File: config.mk
export PLATFORM = ihp-sg13g2
export DESIGN_NAME = fetch_queue
export DESIGN_NICKNAME = d
export VERILOG_FILES = /design/src/rtl/rv_pkg.sv /design/src/rtl/fq_ptr.sv /design/src/rtl/fetch_queue.sv
export SDC_FILE = /design/constraint.sdc
export NUM_CORES = 1
export LEC_CHECK = 0
export BUFFER_PORTS_ARGS = -buffer_cell sg13g2_buf_2
export CAP_MARGIN = 40
export CORE_ASPECT_RATIO = 1.1
export CORE_MARGIN = 22
export CORE_UTILIZATION = 54
export CTS_BUF_LIST = sg13g2_buf_4
export DETAILED_ROUTE_END_ITERATION = 8
export PLACE_DENSITY = 0.83
export SETUP_SLACK_MARGIN = 0.1
export SYNTH_ARGS = -nofsm -noshare
export SYNTH_HDL_FRONTEND = slang
export SYNTH_SLANG_ARGS = --single-unit
File: constraint.sdc
create_clock -name clk -period 1.05 [get_ports clk]
set_input_delay 0.0525 -clock clk [delete_from_list [all_inputs] [get_ports clk]]
set_output_delay 0.0525 -clock clk [all_outputs]
set_load 0.1 [all_outputs]
File: src/rtl/rv_pkg.sv
// Shared RV core definitions: default datapath widths, the canonical NOP
// encoding, and the ALU/branch operation codes used by the execute stage.
package rv_pkg;

    // Default PC and instruction widths for the core.
    localparam int XLEN_DEF = 64;
    localparam int ILEN_DEF = 32;

    // addi x0, x0, 0 -- the canonical RISC-V NOP.
    localparam logic [31:0] NOP_INSN = 32'h0000_0013;

    // ALU operation select used by the execute stage.
    typedef enum logic [3:0] {
        ALU_ADD  = 4'd0,
        ALU_SUB  = 4'd1,
        ALU_SLL  = 4'd2,
        ALU_SLT  = 4'd3,
        ALU_SLTU = 4'd4,
        ALU_XOR  = 4'd5,
        ALU_SRL  = 4'd6,
        ALU_SRA  = 4'd7,
        ALU_OR   = 4'd8,
        ALU_AND  = 4'd9
    } alu_op_e;

    // Branch comparison select used by the execute stage.
    typedef enum logic [2:0] {
        BR_EQ  = 3'd0,
        BR_NE  = 3'd1,
        BR_LT  = 3'd4,
        BR_GE  = 3'd5,
        BR_LTU = 3'd6,
        BR_GEU = 3'd7
    } br_op_e;

    // Pointer width needed to index DEPTH entries (at least one bit).
    function automatic int ptr_width(input int depth);
        return (depth > 1) ? $clog2(depth) : 1;
    endfunction

endpackage

File: src/rtl/fq_ptr.sv
// Modulo-DEPTH pointer with increment and clear. Wraps from DEPTH-1 to 0
// for any DEPTH, so non-power-of-two queues work without special casing.
module fq_ptr
    import rv_pkg::*;
#(
    parameter  int DEPTH = 4,
    localparam int PW    = ptr_width(DEPTH)
) (
    input  logic          clk,
    input  logic          rst,
    input  logic          clr,
    input  logic          inc,
    output logic [PW-1:0] ptr
);

    localparam logic [PW-1:0] LAST = PW'(DEPTH - 1);

    // Pointer register: reset and clear win over increment.
    always_ff @(posedge clk) begin
        if (!rst) begin
            ptr <= '0;
        end else if (clr) begin
            ptr <= '0;
        end else if (inc) begin
            if (ptr == LAST) begin
                ptr <= '0;
            end else begin
                ptr <= ptr + PW'(1);
            end
        end
    end

endmodule

File: src/rtl/fetch_queue.sv
// Instruction fetch queue between the fetch stage and IF/ID.
//
// Handshake: a transfer happens on a rising edge where valid and ready are
// both high and flush is low. push_ready is a flop (not-full), so it never
// depends combinationally on pop_ready; a push offered while full is dropped
// even if a pop happens on the same edge, and it sets the sticky overflow
// flag. pop_valid is not-empty; a pushed entry shows at the head one cycle
// later (no bypass). flush (EX branch taken) discards everything; reset has
// priority over flush. An IF/ID hazard stall appears here as pop_ready low.
module fetch_queue
    import rv_pkg::*;
#(
    parameter  int XLEN  = XLEN_DEF,
    parameter  int ILEN  = ILEN_DEF,
    parameter  int DEPTH = 4,
    localparam int CW    = $clog2(DEPTH + 1)
) (
    input  logic            clk,
    input  logic            rst,
    input  logic            push_valid,
    output logic            push_ready,
    input  logic [XLEN-1:0] push_pc,
    input  logic [ILEN-1:0] push_ir,
    output logic            pop_valid,
    input  logic            pop_ready,
    output logic [XLEN-1:0] pop_pc,
    output logic [ILEN-1:0] pop_ir,
    input  logic            flush,
    output logic [CW-1:0]   count,
    output logic            overflow
);

    localparam int            PW      = ptr_width(DEPTH);
    localparam logic [CW-1:0] FULL_CNT = CW'(DEPTH);
    localparam logic [ILEN-1:0] NOP_IR = ILEN'(NOP_INSN);

    logic [XLEN-1:0] pc_mem [DEPTH];
    logic [ILEN-1:0] ir_mem [DEPTH];

    logic [PW-1:0] rd_ptr;
    logic [PW-1:0] wr_ptr;
    logic [CW-1:0] count_q;
    logic [CW-1:0] count_nxt;
    logic          push_ready_q;
    logic          overflow_q;

    logic do_push;
    logic do_pop;
    logic drop_push;

    assign pop_valid  = (count_q != '0);
    assign push_ready = push_ready_q;
    assign count      = count_q;
    assign overflow   = overflow_q;

    // Qualify transfers; flush suppresses every same-edge push and pop.
    always_comb begin
        do_push   = 1'b0;
        do_pop    = 1'b0;
        drop_push = 1'b0;
        if (!flush) begin
            do_push   = push_valid && push_ready_q;
            do_pop    = pop_valid && pop_ready;
            drop_push = push_valid && !push_ready_q;
        end
    end

    // Next occupancy; a simultaneous push and pop leaves it unchanged.
    always_comb begin
        count_nxt = count_q;
        if (flush) begin
            count_nxt = '0;
        end else begin
            case ({do_push, do_pop})
                2'b10:   count_nxt = count_q + CW'(1);
                2'b01:   count_nxt = count_q - CW'(1);
                default: count_nxt = count_q;
            endcase
        end
    end

    // Occupancy, registered not-full and sticky overflow.
    always_ff @(posedge clk) begin
        if (!rst) begin
            count_q      <= '0;
            push_ready_q <= 1'b1;
            overflow_q   <= 1'b0;
        end else begin
            count_q      <= count_nxt;
            push_ready_q <= (count_nxt != FULL_CNT);
            if (drop_push) begin
                overflow_q <= 1'b1;
            end
        end
    end

    // Entry storage is not reset; outputs are masked while empty.
    always_ff @(posedge clk) begin
        if (do_push) begin
            pc_mem[wr_ptr] <= push_pc;
            ir_mem[wr_ptr] <= push_ir;
        end
    end

    // Head view: storage when non-empty, zero PC and NOP otherwise.
    always_comb begin
        pop_pc = '0;
        pop_ir = NOP_IR;
        if (pop_valid) begin
            pop_pc = pc_mem[rd_ptr];
            pop_ir = ir_mem[rd_ptr];
        end
    end

    fq_ptr #(.DEPTH(DEPTH)) u_rd_ptr (
        .clk (clk),
        .rst (rst),
        .clr (flush),
        .inc (do_pop),
        .ptr (rd_ptr)
    );

    fq_ptr #(.DEPTH(DEPTH)) u_wr_ptr (
        .clk (clk),
        .rst (rst),
        .clr (flush),
        .inc (do_push),
        .ptr (wr_ptr)
    );

endmodule

## Word-level counts from Yosys, hierarchy flattened

Memories as Yosys holds them, arrays and structs flattened. A register that Yosys moved wholly into a read port is not among the register bits.
Index checks and enable logic that the tools add are counted.

| operators by class | value |
|---|---|
| reduce and logical (&&, ||, !) cells | 6 |
| equal/unequal tests | 5 |
| $add $sub $neg | 4 |
| bitwise gates (word level) | 1 |
| multiplexer cells | 15 |

Operator list:

| operator | count |
|---|---|
| 2-to-1 mux 64 bit | 1 |
| 2-to-1 mux 32 bit | 1 |
| 2-to-1 mux 2 bit | 6 |
| equality test 2 bit (second input constant) | 3 |
| one-hot mux 3 bit (2 select lines) | 1 |
| 2-to-1 mux 1 bit | 5 |
| adder 2 x 1 -> 2 bit (second input constant) | 2 |
| adder 3 x 1 -> 3 bit (second input constant) | 1 |
| logical AND 1 bit | 3 |
| 2-to-1 mux 3 bit | 1 |
| inequality test 3 bit (second input constant) | 1 |
| nonzero test 3 bit | 1 |
| subtractor 3 x 1 -> 3 bit (second input constant) | 1 |
| equality test 2 x 1 -> 1 bit (second input constant) | 1 |
| OR reduction 2 bit | 1 |
| zero test 1 bit | 1 |
| inverter 1 bit | 1 |

| storage, ports and cells | value |
|---|---|
| bits in registers | 9 |
| memories kept | 2 |
| output and inout bits | 102 |
| logic and storage cells | 38 |
| memory bits (writable) | 384 |
| input bits | 101 |

Memories:

| memory | depth | width | read ports | clocked after memory_dff | wr ports | line | text |
|---|---|---|---|---|---|---|---|
| pc_mem | 4 | 64 | 1 | 1 | 1 | fetch_queue.sv:37 | `logic [XLEN-1:0] pc_mem [DEPTH];` |
| ir_mem | 4 | 32 | 1 | 1 | 1 | fetch_queue.sv:38 | `logic [ILEN-1:0] ir_mem [DEPTH];` |

## Depth between registers and ports, before layout

Gate-level depths: netlist of the first run.

| logic depth | value |
|---|---|
| depth in word-level cells | 7 |
| gate-level depth with buffers | 8 |
| mapped depth without buffers | 6 |

## Hierarchy

From an unflattened synthesis of the first run, not the netlist that was laid out.

| second synthesis, totals | value |
|---|---|
| cells, all modules | 1109 |
| area, all modules | 33209.0 sq um |

By module, submodules not included:

| module | instances | area an instance (sq um) | sequential area each (sq um) | cells an instance |
|---|---|---|---|---|
| fetch_queue | 1 | 32871.5 | 19056.6 | 1091 |
| fq_ptr | 2 | 168.7 | 98.0 | 9 |

## Least setup slack after synthesis of the first run

Ideal clock, no wire load.

| timing path | value |
|---|---|
| kind | register to output |
| from | register count_q[0], in the netlist count[0] |
| to | output port pop_pc[54] |
| data arrival time | 1.701 ns |
| data required time | 0.998 ns |
| stages on the path, launching flop included | 7 |
| setup slack | -0.704 ns |
| cell sequence | dfrbpq_1 -> buf_1 -> or2_1 -> nor2_2 -> inv_2 -> buf_1 -> and2_1 |

| between the ends | value |
|---|---|
| cells in the longest elaborated chain, start to end | 2 |

Ends and longest elaborated chain:

| what | line | text |
|---|---|---|
| from (decl) | fetch_queue.sv:42 | `logic [CW-1:0] count_q;` |
| from (signal assigned) | fetch_queue.sv:89 | `count_q <= count_nxt;` |
| nonzero test 3 bit | fetch_queue.sv:51 | `assign pop_valid = (count_q != '0);` |
| via pop_valid | fetch_queue.sv:24 | `output logic pop_valid,` |
| 2-to-1 mux 64 bit | fetch_queue.sv:109 | `if (pop_valid) begin` |
| to (decl) | fetch_queue.sv:26 | `output logic [XLEN-1:0] pop_pc,` |

The timed path passes the listed nets, and every way through them passes these cells.

==> out/metrics.csv, run 1 <==
stage,metric,value,unit
timing,finalCritPeriodShare,142,%
min_path,min_path_type,primary input to flop,
critical_path,critPathMaxFanout,6,
global_route,metal4_usage,0.372,%
floorplanning,pin_count,203,
synth,synth-seq-cells,395,
timing,tightest_slew,0.270,ns
floorplanning,dieArea,84500,um2
timing,fin_tns_setup,-103.73,ns
floorplanning,core_area,60300,um2
clock_network,cts_tree,done,
floorplanning,die_w,279,um
clock_network,path_clk_slew,0.06,ns
floorplanning,fp.dieH,303,um
layout,diodes,0,
global_route,overflow,0,
timing,hold_slack,0.171,ns
floorplanning,initial_core_util,54.5,%
synth,synth-xor-area-share,0.309,%
routing,drt_iter0_drc,743,
timing,drv_fanout,1,
layout,fillCellCount,1544,
global_route,grt_use_metal3,14.8,%
power_and_ir_drop,peakVddDrop,16800,uV
synth,synthTopCellsByArea,"dfrbpq_1, mux2_1, mux4_1",
synth,synth_cell_types,30,
floorplanning,nWellTaps,0,
layout,fin_util,83.2,%
timing,final-max-slew-violation-count,0,
timing,setup_ws,-0.444,ns
layout,drive_above_1_share,29.5,%
clock_network,cts_max_path_buffers,3,
global_route,track_usage,11.0,%
power_and_ir_drop,power.density,703,nW/um2
timing,rsz0062_at_grt,true,
critical_path,cp-end-kind,output pin,
clock_network,cts.sinks,395,
job,cap_violations,0,
layout,syn_to_final_growth,52.8,%
placement,hpwl,46300,um
global_route,grt_antenna_before_repair,0,
placement,routabilityCongestion,0.522,
synth,synth_comb_area_leader,multiplexers,
critical_path,worstSetupEndpoint,pop_pc[48],
global_route,grt_max_degree,17,
global_route,metal2_usage,30.5,%
floorplanning,rows,68,
status,status,"complete, but fails checks",
clock_network,worstSkewPairLatency,0.45,ns
synth,synth_compound_area_share,0.265,%
clock_network,htreeDepth,4,
critical_path,r2r-end,ir_mem[1][17]$_DFFE_PP_,
routing,antenna_left,0,
power_and_ir_drop,p_leak,1330,nW
synth,synth_simple_gate_area_share,3.55,%
synth,muxShareOfSynthArea,32.3,%
routing,finalWirelength,79000,um
critical_path,required,1.00,ns
placement,port_buffers,202,
placement,dpl.cell_count,1786,
clock_network,cts_root_buffer,buf_4,
critical_path,reg2reg_slack,-0.25,ns
synth,yosysWarningCount,1,
global_route,grt_pass1_vias,13300,
synth,ys_seq_area_share,58.9,%
synth,synthCells,1110,
critical_path,reg2regPathDepth,8,
timing,fin_crit,1.49,ns
routing,first_pass_iters,4,
critical_path,reg2reg_from,push_ready$_SDFF_PN1_,
timing,fmaxAchievable,669,MHz
layout,fin_nets,2138,
timing,clock_skew,0.0150,ns
global_route,grt-busiest-layer,Metal2,
critical_path,arrival,1.44,ns
clock_network,numCtsBuffers,83,
critical_path,crit_type,flop to output pin,
synth,yosys.area.top_type,dfrbpq_1,
routing,via_per_inst,6.04,
status,failed_checks,"fanout limit, setup timing",
synth,syn_area_per_cell,29.6,um2
routing,vias,12600,
critical_path,cp-start-kind,flop,
timing,setup_violations,487,
placement,dp_slack,-0.492,ns
routing,drc_errors,0,
timing,hold_viol_final,0,
synth,netlist.area_leader.share,58.9,%
timing,slew_headroom,89.2,%
synth,syn_area,32900,um2
layout,fin_cells,2087,
routing,routedWlPerCell,37.9,um
global_route,grt_first_pass_wirelength,108000,um
-- routing by layer --
layer / vias up / wire length (um)
Metal4: 2 / 2940
Metal5: - / 0
Metal2: 6247 / 47600
Metal3: 349 / 28500
Metal1: 6002 / -
-- cells in the final DEF, fill, tap and decap left out, types with 30 or more instances in the layout --
master and count:
inv_1 40, mux4_1 96, dlygate4sd3_1 100, buf_8 75
buf_2 112, and2_2 93, buf_1 30, tiehi 395
buf_16 207, dfrbpq_1 389, buf_4 103, mux2_1 384
-- critical path, cell delays in order, from the launching register on --
cell and delay, ns:
dfrbpq_2 0.23, buf_16 0.10, buf_16 0.08, buf_16 0.07, mux4_1 0.28, and2_2 0.14, buf_16 0.09
-- logic make-up (layout without fill, tap and decap cells) --
logic type / after synthesis / in the layout
xor gates and xnor gates: 7 / 7
DFF: 395 / 395
and+or+nand+nor: 129 / 129
AOI/OAI and AO/OA: 8 / 8
buffers and inverters: 90 / 673
other: 1 / 395
muxes: 480 / 480
-- registers in the layout, indices dropped and copies added (netlist names), named ones only --
| name | cells |
|---|---|
| pc_mem | 256 |
| ir_mem | 128 |
| count | 3 |
| u_rd_ptr.ptr | 2 |
| u_wr_ptr.ptr | 2 |
| overflow | 1 |
| push_ready | 1 |
-- worst min-delay path by stage --
stage | start | endpoint | slack [ns] | cells past startpoint
after global routing | rst | overflow$_SDFFE_PN0P_ | 0.12 | 4
after floorplan | rst | overflow$_SDFFE_PN0P_ | 0.14 | 2
after global placement | rst | overflow$_SDFFE_PN0P_ | 0.22 | 3
after detailed placement | rst | overflow$_SDFFE_PN0P_ | 0.22 | 3
final | rst | overflow$_SDFFE_PN0P_ | 0.17 | 4
after CTS | push_valid | u_wr_ptr.ptr[0]$_SDFFE_PP0P_ | 0.11 | 7
-- where the power goes --
group / internal [W] / total [W] / switching, W
clock: 0.00351 / 0.00751 / 0.00400
combinational: 0.00269 / 0.00453 / 0.00184
sequential: 0.0225 / 0.0233 / 0.000772
-- what timing repair did --
item | in CTS | in global routing
hold buffers | 100 | 0
endpoints found under the hold margin | 395 | 0
endpoints found under the setup margin | 491 | 493
resized for setup | 210 | 75
cloned | 0 | 0
pin swaps | 39 | 27
setup buffers | 42 | 25
-- cells in the mapped netlist --
master	n
dfrbpq_1	395
mux2_1	384
mux4_1	96
and2_1	94
buf_8	22
buf_1	20
buf_2	15
buf_4	15
buf_16	10
nor2_1	9
or2_1	8
inv_1	7
xnor2_1	5
o21ai_1	4
nand2_1	3
nor2_2	3
nor3_1	3
a221oi_1	2
nand2b_1	2
nand4_1	2
xor2_1	2
a21o_1	1
a21oi_1	1
and3_1	1
inv_2	1
nand3_1	1
nand3b_1	1
nor2b_1	1
nor4_1	1
tiehi	1
-- per-stage QoR --
stage,cell area (um2),power (W)
after global placement,42700,0.0269
after floorplan,36900,0.0257
after CTS,49100,0.0346
final,50200,0.0353
after detailed placement,42700,0.0271
after global routing,50200,0.0361
-- area by class of cell --
type,instances,area (um2),area share [%]
Tie cell,395,2870,5.71
Clock buffer,97,1410,2.80
Inverter,8,49.0,0.0976
Multi-Input combinational cell,624,12200,24.3
Clock inverter,38,220,0.437
Sequential cell,395,19400,38.6
Timing Repair Buffer,530,14100,28.1
(Power assumes the default switching activity.)
==> run 2: changes to the inputs <==
- CORE_MARGIN: 22 -> 25
==> run 2 against run 1 <==
The run still ends with fanout limit, setup timing unresolved. Critical path type unchanged. Critical path depth up 1. Clock skew up 0.0073 ns. Worst hold slack worse by 0.092 ns. Power up 0.15%. Combinational power up 1%. Die area up 4.2%. Fmax down 0.31%. Routed wire length up 2.7%. Worst setup slack worse by 0.0047 ns. Sequential share of layout area about the same. Clock-buffer cell count unchanged. Global-route usage up 0.22 points.
==> out/metrics.csv, run 2 (synthesis gave the netlist of run 1 again) <==
stage,metric,value,unit
status,status,"complete, but fails checks",
status,failed_checks,"fanout limit, setup timing",
global_route,overflow,0,
layout,syn_to_final_growth,52.8,%
timing,clock_skew,0.0223,ns
layout,design_area,50200,um2
clock_network,cts_max_path_buffers,3,
critical_path,cp_top_family,buffers and inverters,
global_route,grt_pass1_vias,13500,
routing,routed-wl-metal4,3890,um
routing,wl_metal2,47600,um
clock_network,cts_tree,done,
placement,routabilityCongestion,0.530,
timing,fin_crit,1.50,ns
timing,fmaxAchievable,667,MHz
floorplanning,nWellTaps,0,
placement,port_buffers,202,
layout,final_common_cell,tiehi,
critical_path,arrival,1.45,ns
clock_network,cts.sinks,395,
critical_path,cp_cell_sequence,or2_1 > nor2_2 > inv_8 > buf_16 > buf_16 > and2_2 > buf_16,
clock_network,path_clk_slew,0.05,ns
critical_path,path_buf_inv,4,
layout,fin_cells,2087,
timing,tightest_slew,0.185,ns
floorplanning,rows,68,
floorplanning,die_w,285,um
layout,largest_register_ffs,256,
critical_path,crit_top_cell,buf_16,
clock_network,htreeDepth,4,
min_path,min_path_type,primary input to flop,
clock_network,cts_root_buffer,buf_4,
floorplanning,pin_count,203,
routing,drt_iter0_drc,934,
critical_path,crit_type,flop to output pin,
timing,rsz0062_at_grt,true,
timing,final-max-slew-violation-count,0,
clock_network,numCtsBuffers,83,
timing,fin_tns_setup,-124.98,ns
critical_path,reg2regPathDepth,10,
power_and_ir_drop,power.density,704,nW/um2
critical_path,critPathMaxFanout,7,
global_route,grt_first_pass_wirelength,112000,um
power_and_ir_drop,p_leak,1330,nW
layout,drive_above_1_share,29.2,%
timing,drv_fanout,1,
routing,drc_errors,0,
placement,dpl.cell_count,1785,
clock_network,worstSkewPairLatency,0.44,ns
layout,diodes,0,
routing,vias,12700,
routing,wl_metal3,29700,um
layout,fin_nets,2141,
critical_path,cp-end-kind,output pin,
global_route,track_usage,11.2,%
timing,setup_ws,-0.449,ns
critical_path,required,1.00,ns
timing,finalCritPeriodShare,143,%
critical_path,slowest_stage,dfrbpq_2,
timing,hold_viol_final,0,
routing,first_pass_iters,5,
floorplanning,initial_core_util,54.5,%
min_path,hold_depth,5,
power_and_ir_drop,power,0.0354,W
critical_path,cpPeakStageDelay,0.20,ns
placement,place_area,42900,um2
routing,antenna_left,0,
power_and_ir_drop,peakVddDrop,13200,uV
job,cap_violations,0,
placement,dp_slack,-0.314,ns
layout,layout_common_cells,"tiehi, dfrbpq_1, mux2_1",
floorplanning,dieArea,88000,um2
layout,max_flop_register,pc_mem,
timing,setup_violations,487,
routing,via_per_inst,6.06,
global_route,grt_antenna_before_repair,0,
routing,routedWlPerCell,38.9,um
critical_path,crit_cells,7,
critical_path,reg2reg_slack,-0.31,ns
placement,hpwl,47200,um
critical_path,cp-start-kind,flop,
timing,slew_headroom,92.6,%
floorplanning,core_area,60300,um2
global_route,grt_max_degree,17,
floorplanning,fp.dieH,309,um
routing,finalWirelength,81200,um
[run 2: worst paths after layout]
path	start	end
max	count[1]$_SDFF_PN0_	pop_pc[0]
min	push_valid	count[2]$_SDFF_PN0_
max reg2reg	push_ready$_SDFF_PN1_	ir_mem[2][23]$_DFFE_PP_
min reg2reg	ir_mem[1][8]$_DFFE_PP_	ir_mem[1][8]$_DFFE_PP_
[run 2: metrics by stage]
stage	hold slack, ns	utilization (%)
after floorplan	0.137	-
after global placement	0.218	71.1
after detailed placement	0.218	71.1
after CTS	0.0178	81.1
after global routing	0.0248	83.2
final	0.0795	83.2
[run 2: worst register-to-register path, delay by kind of cell, from the launching register on]
| family | cells | stage delay, ns |
|---|---|---|
| muxes | 1 | 0.18 |
| buffers and inverters | 7 | 0.64 |
| and+or+nand+nor | 2 | 0.22 |
| DFF | 1 | 0.20 |
[run 2: report_power, final]
group	internal [W]	switching [W]
sequential	0.0225	0.000774
clock	0.00350	0.00402
combinational	0.00274	0.00184
total	0.0287	0.00664
[run 2: final cells by class]
| type | instances | area [um2] |
|---|---|---|
| flip-flops and latches | 395 | 19400 |
| repair buffers | 533 | 14100 |
| multi-input cells | 624 | 12200 |
| fillers | 1547 | 10100 |
| tie cells | 395 | 2870 |
| clock buffers | 97 | 1410 |
| clock inverters | 35 | 201 |
| inverters | 8 | 56.2 |
[run 2: metal layers]
| metal | vias to the layer above | part of all wire [%] | GRT usage [%] |
|---|---|---|---|
| Metal1 | 6011 | - | - |
| Metal2 | 6230 | 59 | 30.9 |
| Metal3 | 408 | 37 | 15.2 |
| Metal4 | 2 | 4.8 | 0.696 |
| Metal5 | - | 0.011 | 0 |
[run 2: repair_timing]
item | 4_1_cts | 5_1_grt
pin swaps | 58 | 39
hold buffers | 99 | 0
hold endpoints to repair | 392 | 0
resized for setup | 183 | 85
endpoints found under the setup margin | 493 | 495
setup buffers | 40 | 32
==> run 3: changes to the inputs <==
- SYNTH_HIERARCHICAL: unset -> 1
==> run 3 against run 2 <==
The run still ends with fanout limit, setup timing unresolved. Clock-buffer cell count is the same. Register-to-register slack gained 0.04 ns. Critical endpoint is now pop_pc[59]. Clock power shrank 1%. Synthesized cell count is essentially flat. Worst hold slack gained 0.098 ns.
==> out/metrics.csv, run 3 <==
stage,metric,value,unit
placement,routabilityCongestion,0.539,
layout,syn_to_final_growth,50.8,%
synth,syn_area_per_cell,29.9,um2
timing,fin_tns_setup,-114.68,ns
global_route,grt_antenna_before_repair,0,
floorplanning,rows,68,
critical_path,critPathMaxFanout,8,
critical_path,cp-start-kind,flop,
power_and_ir_drop,power.density,695,nW/um2
synth,ys_seq_area_share,58.0,%
job,cap_violations,0,
timing,rsz0062_at_grt,true,
timing,tightest_slew,0.300,ns
routing,first_pass_iters,5,
floorplanning,die_w,286,um
floorplanning,pin_count,203,
synth,synthCells,1109,
layout,design_area,50100,um2
timing,setup_ws,-0.457,ns
critical_path,arrival,1.45,ns
critical_path,reg2reg_from,push_ready$_SDFF_PN1_,
routing,drc_errors,0,
global_route,grt_max_degree,17,
floorplanning,initial_core_util,54.8,%
power_and_ir_drop,peakVddDrop,9380,uV
layout,layout_common_cells,"tiehi, dfrbpq_1, mux2_1",
synth,synthTopCellsByArea,"dfrbpq_1, mux2_1, mux4_1",
layout,max_flop_register,pc_mem,
synth,yosys.area.top_type,dfrbpq_1,
critical_path,reg2reg_slack,-0.27,ns
layout,drive_above_1_share,30.0,%
placement,port_buffers,202,
timing,drv_fanout,1,
placement,hpwl,47600,um
layout,fin_util,82.6,%
synth,synth_cell_types,29,
critical_path,crit_type,flop to output pin,
global_route,track_usage,10.7,%
routing,finalWirelength,79100,um
critical_path,r2r-end,pc_mem[3][31]$_DFFE_PP_,
floorplanning,fp.dieH,310,um
clock_network,cts_root_buffer,buf_4,
routing,routed-wl-metal4,2930,um
critical_path,cp-end-kind,output pin,
layout,largest_register_ffs,256,
timing,fin_crit,1.51,ns
synth,ys.flop_type,dfrbpq_1,
clock_network,worstSkewPairLatency,0.46,ns
layout,fin_nets,2138,
global_route,grt_pass1_vias,13200,
clock_network,path_clk_slew,0.05,ns
floorplanning,dieArea,88800,um2
clock_network,htreeDepth,4,
critical_path,cp-startpoint,u_rd_ptr/ptr[0]$_SDFFE_PP0P_,
routing,wl_metal2,46900,um
timing,hold_viol_final,0,
routing,routedWlPerCell,38.1,um
floorplanning,core_area,60600,um2
placement,place_area,42700,um2
synth,synth_most_common_cell,dfrbpq_1,
min_path,min_path_type,primary input to flop,
routing,top_layer,Metal5,
timing,fmaxAchievable,664,MHz
global_route,overflow,0,
clock_network,numCtsBuffers,83,
layout,final_common_cell,tiehi,
layout,fillCellCount,1616,
global_route,grt_first_pass_wirelength,109000,um
critical_path,worstSetupEndpoint,pop_pc[59],
layout,fin_cells,2079,
layout,diodes,0,
clock_network,cts_max_path_buffers,3,
synth,synth-seq-cells,393,
routing,drt_iter0_drc,921,
critical_path,reg2regPathDepth,7,
floorplanning,nWellTaps,0,
synth,yosysWarningCount,5,
routing,via_per_inst,6.01,
synth,syn_area,33200,um2
placement,dpl.cell_count,1778,
status,failed_checks,"fanout limit, setup timing",
clock_network,cts.sinks,393,
timing,final-max-slew-violation-count,0,
synth,synthTopCellsByCount,"dfrbpq_1, mux2_1, and2_1, mux4_1, buf_8",
synth,netlist.area_leader.share,58.0,%
timing,slew_headroom,88.0,%
critical_path,required,1.00,ns
timing,clock_skew,0.0292,ns
timing,finalCritPeriodShare,144,%
timing,setup_violations,486,
status,status,"complete, but fails checks",
routing,vias,12500,
clock_network,cts_tree,done,
routing,wl_metal3,29300,um
routing,antenna_left,0,
power_and_ir_drop,p_leak,1350,nW
[run 3: changes by cell type in the layout (fill, tap and decap cells not counted), sizes merged, moves of 2 or more]
cell	change
inv	-4
nor2	-4
or2	-4
nand2b	+3
nor3	+3
o21ai	-3
and2	+2
buf	-2
dfrbpq	-2
nand2	+2
nor2b	+2
tiehi	-2
[run 3: where the power goes]
group / internal [W] / switching, W / total [W]
clock: 0.00349 / 0.00393 / 0.00741
combinational: 0.00260 / 0.00185 / 0.00445
sequential: 0.0222 / 0.000713 / 0.0229
[run 3: area by class of cell]
cell class	count	area, um2	share of cell area [%]
Clock buffer	97	1410	2.81
Clock inverter	30	180	0.359
Inverter	9	59.9	0.120
Multi-Input combinational cell	625	12200	24.4
Sequential cell	393	19300	38.5
Tie cell	393	2850	5.70
Timing Repair Buffer	532	14100	28.1
[run 3: per-layer routing]
layer	vias up	GRT usage (%)
Metal1	5991	-
Metal2	6092	29.3
Metal3	408	14.8
Metal4	6	0.256
Metal5	-	0
[run 3: cells by family (layout without fill, tap and decap cells)]
| kind of cell | count (synthesis) | after routing | share of synthesized area, % |
|---|---|---|---|
| AOI/OAI and AO/OA | 3 | 3 | 0.0983 |
| DFF | 393 | 393 | 58.0 |
| and+or+nand+nor | 133 | 133 | 3.74 |
| other | 3 | 393 | 0.0656 |
| xor gates and xnor gates | 8 | 8 | 0.350 |
| muxes | 481 | 481 | 32.0 |
| buffers and inverters | 88 | 668 | 5.73 |
[run 3: timing repair]
action / CTS / global route
hold buffers: 100 / 0
pin swaps: 31 / 38
endpoints found under the setup margin: 491 / 493
setup buffers: 40 / 34
endpoints found under the hold margin: 393 / 0
resized for setup: 185 / 92
[run 3: critical path, stage by stage (launching register included)]
cell and delay [ns]:
dfrbpq_2 0.21, buf_16 0.09, buf_16 0.09, buf_16 0.09, buf_2 0.09, mux4_1 0.23, and2_2 0.11, buf_16 0.09
[run 3: worst min-delay path by stage]
stage | depth (start not counted) | start | end
6_report | 8 | flush | u_wr_ptr/ptr[0]$_SDFFE_PP0P_
5_1_grt | 3 | push_ir[14] | ir_mem[2][14]$_DFFE_PP_
4_1_cts | 8 | flush | u_wr_ptr/ptr[0]$_SDFFE_PP0P_
3_5_place_dp | 3 | rst | overflow$_SDFFE_PN0P_
3_3_place_gp | 3 | rst | overflow$_SDFFE_PN0P_
2_1_floorplan | 2 | rst | overflow$_SDFFE_PN0P_
[run 3: through the flow]
stage / total power [W] / hold WS, ns / setup WS, ns
final: 0.0348 / 0.178 / -0.457
after detailed placement: 0.0268 / 0.266 / -0.128
after floorplan: 0.0253 / 0.137 / -0.149
after global routing: 0.0357 / 0.135 / -0.562
after CTS: 0.0342 / 0.137 / -0.419
after global placement: 0.0266 / 0.252 / -0.0647
